File: src/rtl/acc_bank_if.sv
// Bus bundle for acc_bank: write command, read select and the read/flag results.
interface acc_bank_if #(
  parameter int WIDTH = 16,
  parameter int NACC  = 4
);
  localparam int SELW = $clog2(NACC);

  logic             ACCwrite;
  logic [1:0]       op;
  logic [SELW-1:0]  wrSel;
  logic [WIDTH-1:0] dataIn;
  logic [SELW-1:0]  rdSel;
  logic [WIDTH-1:0] dataOut;
  logic [3:0]       flags;

  modport master (output ACCwrite, op, wrSel, dataIn, rdSel, input dataOut, flags);
  modport slave  (input ACCwrite, op, wrSel, dataIn, rdSel, output dataOut, flags);
endinterface

File: src/rtl/acc_bank.sv
// Bank of NACC accumulators with LOAD/ADD/SUB/CLR, optional signed saturation,
// a combinational read port and registered {zero, neg, carry, ovf} flags.
module acc_bank #(
  parameter int WIDTH = 16,
  parameter int NACC  = 4,
  parameter int SAT   = 0
) (
  input logic       clk,
  input logic       rst,
  acc_bank_if.slave bus
);
  localparam int SELW = $clog2(NACC);

  typedef enum logic [1:0] {OP_LOAD = 2'b00, OP_ADD = 2'b01, OP_SUB = 2'b10, OP_CLR = 2'b11} op_e;

  logic [NACC-1:0][WIDTH-1:0] acc;
  logic [3:0]                 flags_q;
  logic [WIDTH-1:0]           cur, rd_val, res;
  logic [WIDTH:0]             sum, diff;
  logic                       hit, carry, ovf;

  // Fetch the destination channel; hit stays low for selects past NACC-1,
  // which turns the write into a no-op.
  always_comb begin
    cur = '0;
    hit = 1'b0;
    for (int i = 0; i < NACC; i++) begin
      if (bus.wrSel == SELW'(i)) begin
        cur = acc[i];
        hit = 1'b1;
      end
    end
  end

  // Read port: pre-write value during a write cycle, 0 for out-of-range selects.
  always_comb begin
    rd_val = '0;
    for (int i = 0; i < NACC; i++) begin
      if (bus.rdSel == SELW'(i)) rd_val = acc[i];
    end
  end

  assign sum  = {1'b0, cur} + {1'b0, bus.dataIn};
  assign diff = {1'b0, cur} - {1'b0, bus.dataIn};

  // Operation result and arithmetic flags; saturation clamps toward the sign of
  // the current accumulator, which is the side that overflowed for both ADD and SUB.
  always_comb begin
    res   = cur;
    carry = 1'b0;
    ovf   = 1'b0;
    case (op_e'(bus.op))
      OP_LOAD: res = bus.dataIn;
      OP_ADD: begin
        res   = sum[WIDTH-1:0];
        carry = sum[WIDTH];
        ovf   = (cur[WIDTH-1] == bus.dataIn[WIDTH-1]) && (sum[WIDTH-1] != cur[WIDTH-1]);
      end
      OP_SUB: begin
        res   = diff[WIDTH-1:0];
        carry = ~diff[WIDTH];
        ovf   = (cur[WIDTH-1] != bus.dataIn[WIDTH-1]) && (diff[WIDTH-1] != cur[WIDTH-1]);
      end
      OP_CLR: res = '0;
    endcase
    if ((SAT != 0) && ovf)
      res = cur[WIDTH-1] ? {1'b1, {(WIDTH-1){1'b0}}} : {1'b0, {(WIDTH-1){1'b1}}};
  end

  // State update: reset wins over any write; only the selected channel changes.
  always_ff @(posedge clk) begin
    if (!rst) begin
      acc     <= '0;
      flags_q <= 4'b0000;
    end else if (bus.ACCwrite && hit) begin
      for (int i = 0; i < NACC; i++) begin
        if (bus.wrSel == SELW'(i)) acc[i] <= res;
      end
      flags_q <= {res == '0, res[WIDTH-1], carry, ovf};
    end
  end

  assign bus.dataOut = rd_val;
  assign bus.flags   = flags_q;
endmodule

File: src/flat_wrapper.sv
// flat-port wrapper written by rule: the top's interface ports become plain ports
module acc_bank_flat 
#(
  parameter int WIDTH = 16,
  parameter int NACC  = 4,
  parameter int SAT   = 0
)
  (clk, rst, bus_ACCwrite, bus_op, bus_wrSel, bus_dataIn, bus_rdSel, bus_dataOut, bus_flags);
  acc_bank_if #(.WIDTH(WIDTH), .NACC(NACC)) bus_i ();
  input logic clk;
  input logic rst;
  input wire logic [$bits(bus_i.ACCwrite)-1:0] bus_ACCwrite;
  input wire logic [$bits(bus_i.op)-1:0] bus_op;
  input wire logic [$bits(bus_i.wrSel)-1:0] bus_wrSel;
  input wire logic [$bits(bus_i.dataIn)-1:0] bus_dataIn;
  input wire logic [$bits(bus_i.rdSel)-1:0] bus_rdSel;
  output wire logic [$bits(bus_i.dataOut)-1:0] bus_dataOut;
  output wire logic [$bits(bus_i.flags)-1:0] bus_flags;
  assign bus_i.ACCwrite = bus_ACCwrite;
  assign bus_i.op = bus_op;
  assign bus_i.wrSel = bus_wrSel;
  assign bus_i.dataIn = bus_dataIn;
  assign bus_i.rdSel = bus_rdSel;
  assign bus_dataOut = bus_i.dataOut;
  assign bus_flags = bus_i.flags;
  acc_bank #(.WIDTH(WIDTH), .NACC(NACC), .SAT(SAT)) u_core (.clk(clk), .rst(rst), .bus(bus_i));
endmodule
File: config.mk
export PLATFORM = ihp-sg13g2
export DESIGN_NAME = acc_bank_flat
export DESIGN_NICKNAME = d
export VERILOG_FILES = /design/src/rtl/acc_bank_if.sv /design/src/rtl/acc_bank.sv /design/src/flat_wrapper.sv
export SDC_FILE = /design/constraint.sdc
export NUM_CORES = 1
export LEC_CHECK = 0
export BUFFER_PORTS_ARGS = -buffer_cell sg13g2_buf_4
export CAP_MARGIN = 10
export CORE_MARGIN = 20
export CORE_UTILIZATION = 39
export DETAILED_ROUTE_END_ITERATION = 8
export GPL_TIMING_DRIVEN = 0
export PLACE_DENSITY_LB_ADDON = 0.2
export RECOVER_POWER = 100
export SYNTH_ARGS = -nofsm -noshare
export SYNTH_HDL_FRONTEND = slang
export SYNTH_SLANG_ARGS = --single-unit
File: constraint.sdc
create_clock -name clk -period 5.4 [get_ports clk]
set_input_delay 0.81 -clock clk [delete_from_list [all_inputs] [get_ports clk]]
set_output_delay 0.81 -clock clk [all_outputs]
set_load 0.005 [all_outputs]
==> results.cfg, run 1 <==
[status]
outcome = finished, violations left
violations = max-fanout violations

[clock_tree]
clock_sink_count = 68
cts_buffers = 17
postCtsHoldBufs = 0
clockRootBuffer = buf_8
clockBufferDepth = 2
clk_latency_ns = 0.30
cts_resized = 0
post-cts-setup-buffers = 0
clk_pin_slew_worst_paths_ns = 0.03
cts_tree = done
htree_levels = 4

[critical_path]
critPathTopFamily = buffers and inverters
path_class = in -> reg
crit_path_end_kind = flop
path_max_fanout = 8
critPathSlowestCell = buf_1
path_cells = buf_1 > buf_1 > buf_1 > mux4_1 > dlygate4sd3_1 > buf_1 > a22oi_1 > nor3_1 > o21ai_1 > dlygate4sd2_1 > buf_1 > a21oi_1 > or3_1 > buf_4 > o21ai_1 > nand3_1 > buf_1 > a21oi_1 > a221oi_1 > a21oi_1 > nor4_2 > a21oi_1
path_buf_inv = 9
cp.required_ns = 5.56
cp-start-kind = input pin
cp.arrival_ns = 4.71
max_stage_delay_ns = 0.40
cpMostUsedCell = buf_1

[drt]
wl_per_cell_um = 29.1
wl_metal3_mm = 13.0
dr.first_iter.drc_count = 367
maxUsedRoutingLayer = Metal4
wirelength_mm = 29.3
drc = 0
first_pass_iters = 4
routed_via_density = 6.42
ant_nets = 0
wl_metal2_mm = 15.2
wl_metal4_mm = 1.12
vias = 6463

[die]
rows = 44
die-area_mm2 = 0.0448
taps = 0
die_x_um = 212
core_area_mm2 = 0.0285
top_level_ports = 45
initial_core_util_pct = 40.3
dieHeight_um = 212

[final_layout]
fin_nets = 1021
diodes = 0
finalNonFillerCells = 1006
fillerInstances = 1780
area_growth_pct = 17.7
drive_gt1_share_pct = 4.77

[global_routing]
antenna_found_initial = 0
grt_max_degree = 17
grt_pass1_vias = 6402
grt_first_pass_wirelength_mm = 43.9
track_usage_pct = 8.70
globalRouteOverflowTotal = 0

[worst_hold_path]
min_path_type = reg -> reg

[sta]
fmax_mhz = 220
setup_viol = 0
relSlewSlack_pct = 80.0
timing.final.crit_share_pct = 84.3
hold_violations = 0
rsz0062_at_grt = false
min_period_ns = 4.55
worstMarginPinSlew_ns = 0.501
slew_viol_final = 0
tns_ns = 0
drv_fanout = 1
skew_ns = 0.00871

[synthesis]
netlist_instances = 829
yosysSeqAreaShare_pct = 29.0
syn_area_mm2 = 0.0115
synthFlopType = dfrbpq_1
synth.area.top_cells = dfrbpq_1, mux4_1, o21ai_1
synthTopCellsByCount = o21ai_1, nand2_1, and2_1
yosys_register_bits = 68
syn_area_per_cell_um2 = 13.9
yosysTopAreaCell = dfrbpq_1
synth.most_common_cell = o21ai_1
yosysUniqueCellTypes = 37
yosysTopAreaCellShare_pct = 29.0
yosysWarnings = 1

[placement]
finalWeightedCongestion = 0.479
port_buffers = 29
dp.cells = 977
dp_hpwl_mm = 23.2

[power]
leakage_uw = 0.986
ir_worst_vdd_mv = 2.44
power_density_mw_per_mm2 = 120

[flow_run]
maxCapViolCount = 0
[worst register-to-register path, delay by kind of cell, from the launching register on]
family	cells	stage delay, ns
AND/OR/NAND/NOR	4	0.70
multiplexers	1	0.18
buffers and inverters	6	1.17
flip-flops	1	0.19
AO/OA/AOI/OAI	8	1.08
[placed cells by master (no fill, tap or decap), types with 17 or more instances in the layout]
master / netlist / final
a221oi_1: 17 / 17
dfrbpq_1: 68 / 68
nor3_1: 23 / 23
nand2_1: 99 / 99
buf_1: 68 / 124
inv_1: 28 / 40
nand3_1: 25 / 25
tiehi: 1 / 68
a21oi_1: 56 / 56
mux2_1: 27 / 27
nor2_1: 66 / 66
mux4_1: 32 / 32
dlygate4sd2_1: 0 / 21
and2_1: 76 / 76
o21ai_1: 100 / 100
[metrics by stage]
step	setup slack (ns)	area, um2	hold WS, ns	power (uW)	util [%]
global route	0.522	13500	0.330	1670	47.5
floorplan	2.17	12000	0.282	906	-
detailed placement	1.05	12800	0.316	986	44.8
CTS	1.37	13600	0.325	1630	47.7
global placement	1.62	12400	0.312	974	43.5
finish	0.850	13500	0.315	1620	47.5
[where the power goes]
group	switching (uW)	internal, uW
logic	151	114
registers	8.71	707
clock network	188	450
[state kept, by name (all words and copies together), names as in the netlist]
| register | flops |
|---|---|
| u_core.acc | 64 |
| u_core.bus.flags | 4 |
[cell families (layout without fill, tap and decap cells)]
family	Yosys count	in the layout	share of synthesized area, %
multiplexers	59	59	14.9
buffers and inverters	118	228	8.65
other	1	68	0.0632
flip-flops	68	68	29.0
XOR/XNOR	16	16	2.02
AND/OR/NAND/NOR	362	362	27.6
AO/OA/AOI/OAI	205	205	17.8
[final cells by class]
cell class / instances / area, um2 / area share (%)
Timing Repair Buffer: 81 / 791 / 5.85
Inverter: 28 / 152 / 1.13
Buffer: 90 / 787 / 5.82
Clock buffer: 17 / 749 / 5.54
Multi-Input combinational cell: 642 / 7160 / 52.9
Sequential cell: 68 / 3330 / 24.6
Tie cell: 68 / 494 / 3.65
Clock inverter: 12 / 65.3 / 0.483
[path summary, 6_finish.rpt]
check	startpoint	end	slack, ns	cells past startpoint
worst max-delay path	bus_wrSel[1]	u_core.acc[47]	0.85	22
worst min-delay path	u_core.bus.flags[3]	u_core.bus.flags[3]	0.31	2
worst max register to register	u_core.acc[17]	u_core.acc[47]	1.93	19
worst min register to register	u_core.bus.flags[3]	u_core.bus.flags[3]	0.31	2
[layer usage]
layer / vias up / track usage (%)
Metal1: 3279 / -
Metal2: 3002 / 21.8
Metal3: 182 / 13.9
Metal4: 0 / 0
Metal5: - / 0
Note: power is estimated with default switching activity, not from simulation.
==> run 2: changes to the inputs <==
Clock period 5.4 ns to 3.7 ns, I/O delays scaled along.
==> results.cfg, run 2 (synthesis gave the netlist of run 1 again) <==
[status]
outcome = finished, violations left
violations = max-fanout violations

[final_layout]
layout.area.seq_mm2 = 0.00333
postLayoutCellArea_mm2 = 0.0136
largest_reg_flops = 64
area_growth_pct = 18.6
final_cell_mix = buf_1, o21ai_1, nand2_1
drive_gt1_share_pct = 5.65
top_register = u_core.acc
diodes = 0
fillerInstances = 1772
final_common_cell = buf_1
fin_nets = 1024
multi_input_area_mm2 = 0.00716

[power]
clkPwrFrac_pct = 39.3
leakage_uw = 0.984
p_comb_share_pct = 16.5
seqPwrFrac_pct = 44.1
ir_worst_vdd_mv = 3.56
internal-power_uw = 1860
netSwitchingFraction_pct = 21.4
totalPowerFinal_uw = 2370
p_sw_uw = 508
power_density_mw_per_mm2 = 174

[die]
taps = 0
initial_core_util_pct = 40.3
top_level_ports = 45
dieHeight_um = 212
core_area_mm2 = 0.0285
rows = 44
die_x_um = 212
die-area_mm2 = 0.0448

[global_routing]
antenna_found_initial = 0
grt_first_pass_wirelength_mm = 43.9
track_usage_pct = 8.70
grt_max_degree = 17
globalRouteOverflowTotal = 0
grt_pass1_vias = 6401

[critical_path]
cp.arrival_ns = 3.64
cp-start-kind = input pin
r2r-end = u_core.acc[15]
ff2ff_path_depth = 19
ff2ff_setup_slack_ns = 0.67
cp.required_ns = 3.87
path_class = in -> reg
crit_path_end_kind = flop
r2r-start = u_core.acc[16]
path_max_fanout = 8

[sta]
rsz0062_at_grt = false
relSlewSlack_pct = 79.7
skew_ns = 0.00663
worstMarginPinSlew_ns = 0.509
fmax_mhz = 288
holdWs_ns = 0.313
drv_fanout = 1
slew_viol_final = 0
setup_viol = 0
hold_violations = 0
timing.final.crit_share_pct = 94.0
min_period_ns = 3.48

[drt]
wirelength_mm = 29.2
ant_nets = 0
wl_per_cell_um = 29.0
drc = 0
dr.first_iter.drc_count = 347
routed_via_density = 6.47
first_pass_iters = 4
vias = 6529

[clock_tree]
clockBufferDepth = 2
postCtsHoldBufs = 0
cts_buffers = 17
clk_latency_ns = 0.30
clock_sink_count = 68
cts_tree = done
clk_pin_slew_worst_paths_ns = 0.03
clockRootBuffer = buf_8
htree_levels = 4

[worst_hold_path]
hold_end = u_core.bus.flags[3]
worstHoldStart = u_core.bus.flags[3]
holdPathStages = 2
min_path_type = reg -> reg

[placement]
place_area_mm2 = 0.0128
dp_hpwl_mm = 23.2
finalWeightedCongestion = 0.479
port_buffers = 29

[flow_run]
maxCapViolCount = 0
[run 2: timing repair]
| item | in CTS | in global routing |
|---|---|---|
| resized for setup | 1 | 1 |
| cloned | 0 | 0 |
| pin swaps | 0 | 3 |
| setup endpoints to repair | 5 | 6 |
| setup buffers | 0 | 3 |
[run 2: power by group through the flow]
stage	Combinational (uW)	Clock [uW]	Sequential, uW
4_1_cts	388	941	1040
3_3_place_gp	369	0	1050
6_report	391	931	1040
2_1_floorplan	274	0	1050
5_1_grt	427	970	1050
3_5_place_dp	386	0	1050
[run 2: worst max-delay path by stage]
stage	endpoint	start	cells after the start	slack (ns)
finish	u_core.acc[15]	bus_wrSel[0]	20	0.22
global route	u_core.bus.flags[2]	bus_wrSel[0]	20	0.01
detailed placement	u_core.acc[47]	bus_wrSel[1]	20	-0.40
global placement	u_core.acc[15]	bus_wrSel[1]	18	0.17
CTS	u_core.acc[15]	bus_wrSel[1]	20	0.11
floorplan	u_core.acc[15]	bus_wrSel[1]	18	0.73
[run 2: layer usage]
metal / GRT usage [%] / vias to the layer above / routed length, um
Metal3: 13.9 / 195 / 12900
Metal1: - / 3289 / -
Metal4: 0 / 2 / 1220
Metal2: 21.8 / 3043 / 15100
Metal5: 0 / - / 11
[run 2: critical path, cell delays in order]
cell	delay, ns
buf_4	0.11
buf_8	0.10
buf_1	0.27
mux4_1	0.22
buf_4	0.13
buf_1	0.16
xnor2_1	0.24
nor4_1	0.10
o21ai_1	0.05
nand3_1	0.22
nor4_2	0.24
or4_1	0.14
buf_4	0.10
and3_2	0.16
o21ai_1	0.10
o21ai_1	0.06
buf_2	0.12
mux2_1	0.19
nor4_2	0.27
a21oi_1	0.12
[run 2: per-stage QoR]
stage	setup slack, ns	util (%)	cells	TNS, ns
global placement	0.170	43.5	925	0
CTS	0.106	47.7	1006	0
detailed placement	-0.395	44.8	977	-3.44
finish	0.222	47.8	1009	0
floorplan	0.725	-	896	0
global route	0.0132	47.8	1009	0
[run 2: area by class of cell]
cell class,count,area share (%)
Inverter,28,1.12
Timing Repair Buffer,84,6.10
Clock buffer,17,5.50
Buffer,90,6.18
Sequential cell,68,24.5
Multi-Input combinational cell,642,52.5
Clock inverter,12,0.480
Tie cell,68,3.62
==> run 3: changes to the inputs <==
Settings changed: ABC_AREA set to 1.
==> results.cfg, run 3 <==
[status]
outcome = finished, violations left
violations = max-fanout violations

[clock_tree]
postCtsHoldBufs = 0
cts_tree = done
clk_latency_ns = 0.30
clk_pin_slew_worst_paths_ns = 0.03
cts_resized = 0
post-cts-setup-buffers = 0
cts_buffers = 17
clockBufferDepth = 2
clockRootBuffer = buf_8
htree_levels = 4
clock_sink_count = 68

[critical_path]
max_stage_delay_ns = 0.20
cp-start-kind = input pin
cpMostUsedCell = nand2_1
cp.arrival_ns = 3.39
crit_path_end_kind = flop
critPathSlowestCell = nand2_1
ff2ff_setup_slack_ns = 0.93
path_class = in -> reg
path_max_fanout = 8
cp.required_ns = 3.87

[final_layout]
fin_nets = 860
final_common_cell = nand2_1
finalNonFillerCells = 845
diodes = 0
top_register = u_core.acc
postLayoutCellArea_mm2 = 0.0108
area_growth_pct = 23.4
fillerInstances = 1307
drive_gt1_share_pct = 10.2
largest_reg_flops = 64
final_cell_mix = nand2_1, a21oi_1, inv_1

[placement]
dp_hpwl_mm = 18.8
port_buffers = 40
dp.cells = 816
finalWeightedCongestion = 0.482
place_area_mm2 = 0.0100
post-place-ws_ns = 0.303

[die]
core_area_mm2 = 0.0214
rows = 38
initial_core_util_pct = 40.8
die-area_mm2 = 0.0360
die_x_um = 190
top_level_ports = 45
taps = 0
dieHeight_um = 190

[drt]
drc = 0
first_pass_iters = 5
ant_nets = 0
wl_per_cell_um = 27.9
routed_via_density = 6.35
vias = 5369
dr.first_iter.drc_count = 433
wirelength_mm = 23.6

[sta]
relSlewSlack_pct = 80.9
timing.final.crit_share_pct = 87.1
slew_viol_final = 0
min_period_ns = 3.22
worstMarginPinSlew_ns = 0.479
fin_ws_ns = 0.478
fmax_mhz = 310
skew_ns = 0.00731
drv_fanout = 1
setup_viol = 0
rsz0062_at_grt = false
hold_violations = 0
tns_ns = 0

[synthesis]
synthTopCellsByCount = nand2_1, a21oi_1, o21ai_1
netlist_instances = 678
synth.area.top_cells = dfrbpq_1, nand2_1, a21oi_1
synth.most_common_cell = nand2_1
syn_area_per_cell_um2 = 12.9
yosysTopAreaCellShare_pct = 38.1
yosys_register_bits = 68
yosysTopAreaCell = dfrbpq_1
yosysWarnings = 1
synthFlopType = dfrbpq_1
yosysUniqueCellTypes = 33
syn_area_mm2 = 0.00875
yosysSeqAreaShare_pct = 38.1

[global_routing]
antenna_found_initial = 0
grt_first_pass_wirelength_mm = 35.3
track_usage_pct = 8.72
grt_pass1_vias = 5052
globalRouteOverflowTotal = 0
grt_max_degree = 17

[power]
ir_worst_vdd_mv = 6.35
power_density_mw_per_mm2 = 210
totalPowerFinal_uw = 2270
leakage_uw = 0.716

[flow_run]
maxCapViolCount = 0

[worst_hold_path]
min_path_type = reg -> reg
-- run 3: cell count changes in the layout (fill, tap and decap cells not counted), moves of 22 or more --
cell | previous run | this run
a22oi_1 | 15 | 56
buf_1 | 120 | 52
nand2_2 | 0 | 27
o21ai_1 | 100 | 74
inv_1 | 40 | 75
mux2_1 | 27 | 0
and2_1 | 76 | 3
nand3_1 | 25 | 54
nor2_1 | 66 | 44
mux4_1 | 32 | 0
-- run 3: area by class of cell --
class | count | area, um2 | share of cell area [%]
Clock inverter | 12 | 65.3 | 0.605
Inverter | 66 | 368 | 3.41
Timing Repair Buffer | 71 | 806 | 7.46
Buffer | 38 | 406 | 3.76
Multi-Input combinational cell | 505 | 4580 | 42.4
Tie cell | 68 | 494 | 4.57
Clock buffer | 17 | 749 | 6.94
Sequential cell | 68 | 3330 | 30.8
-- run 3: routing by layer --
metal   part of all wire, %  global-route usage, %  wire length (um)  up-vias
Metal1                    -                      -                 -     2622
Metal2                   49                   22.1             11600     2436
Metal3                   43                   13.5             10200      299
Metal4                  7.3                  0.272              1730       12
Metal5                 0.50                      0               118        -
-- run 3: worst max-delay path, delay by kind of cell --
family | cells | cell delay, ns
and+or+nand+nor | 35 | 2.43
buffers and inverters | 3 | 0.36
AOI/OAI and AO/OA | 1 | 0.05
-- run 3: metrics by stage --
| step | hold WS (ns) | util, % |
|---|---|---|
| floorplan | 0.287 | - |
| finish | 0.310 | 50.4 |
| global route | 0.333 | 50.4 |
| global placement | 0.306 | 45.8 |
| CTS | 0.319 | 50.6 |
| detailed placement | 0.310 | 46.8 |
-- run 3: where the power goes --
group	switching [uW]	internal, uW	total, uW
registers	19.0	1040	1060
logic	184	96.7	281
clock network	271	656	927
total	474	1790	2270
-- run 3: path summary, 6_finish.rpt --
| kind | startpoint | cells past startpoint | endpoint |
|---|---|---|---|
| worst min register to register | u_core.bus.flags[3] | 2 | u_core.bus.flags[3] |
| worst max-delay path | bus_wrSel[1] | 39 | u_core.acc[15] |
| worst min-delay path | u_core.bus.flags[3] | 2 | u_core.bus.flags[3] |
| worst max register to register | u_core.acc[1] | 37 | u_core.acc[15] |
-- run 3: kinds of logic after synthesis --
| group | Yosys count | share of synthesized area, % |
|---|---|---|
| simple gates | 280 | 27.0 |
| other cells | 1 | 0.0829 |
| buf+inv | 104 | 9.31 |
| compound gates | 217 | 24.2 |
| flops | 68 | 38.1 |
| xor+xnor | 8 | 1.33 |
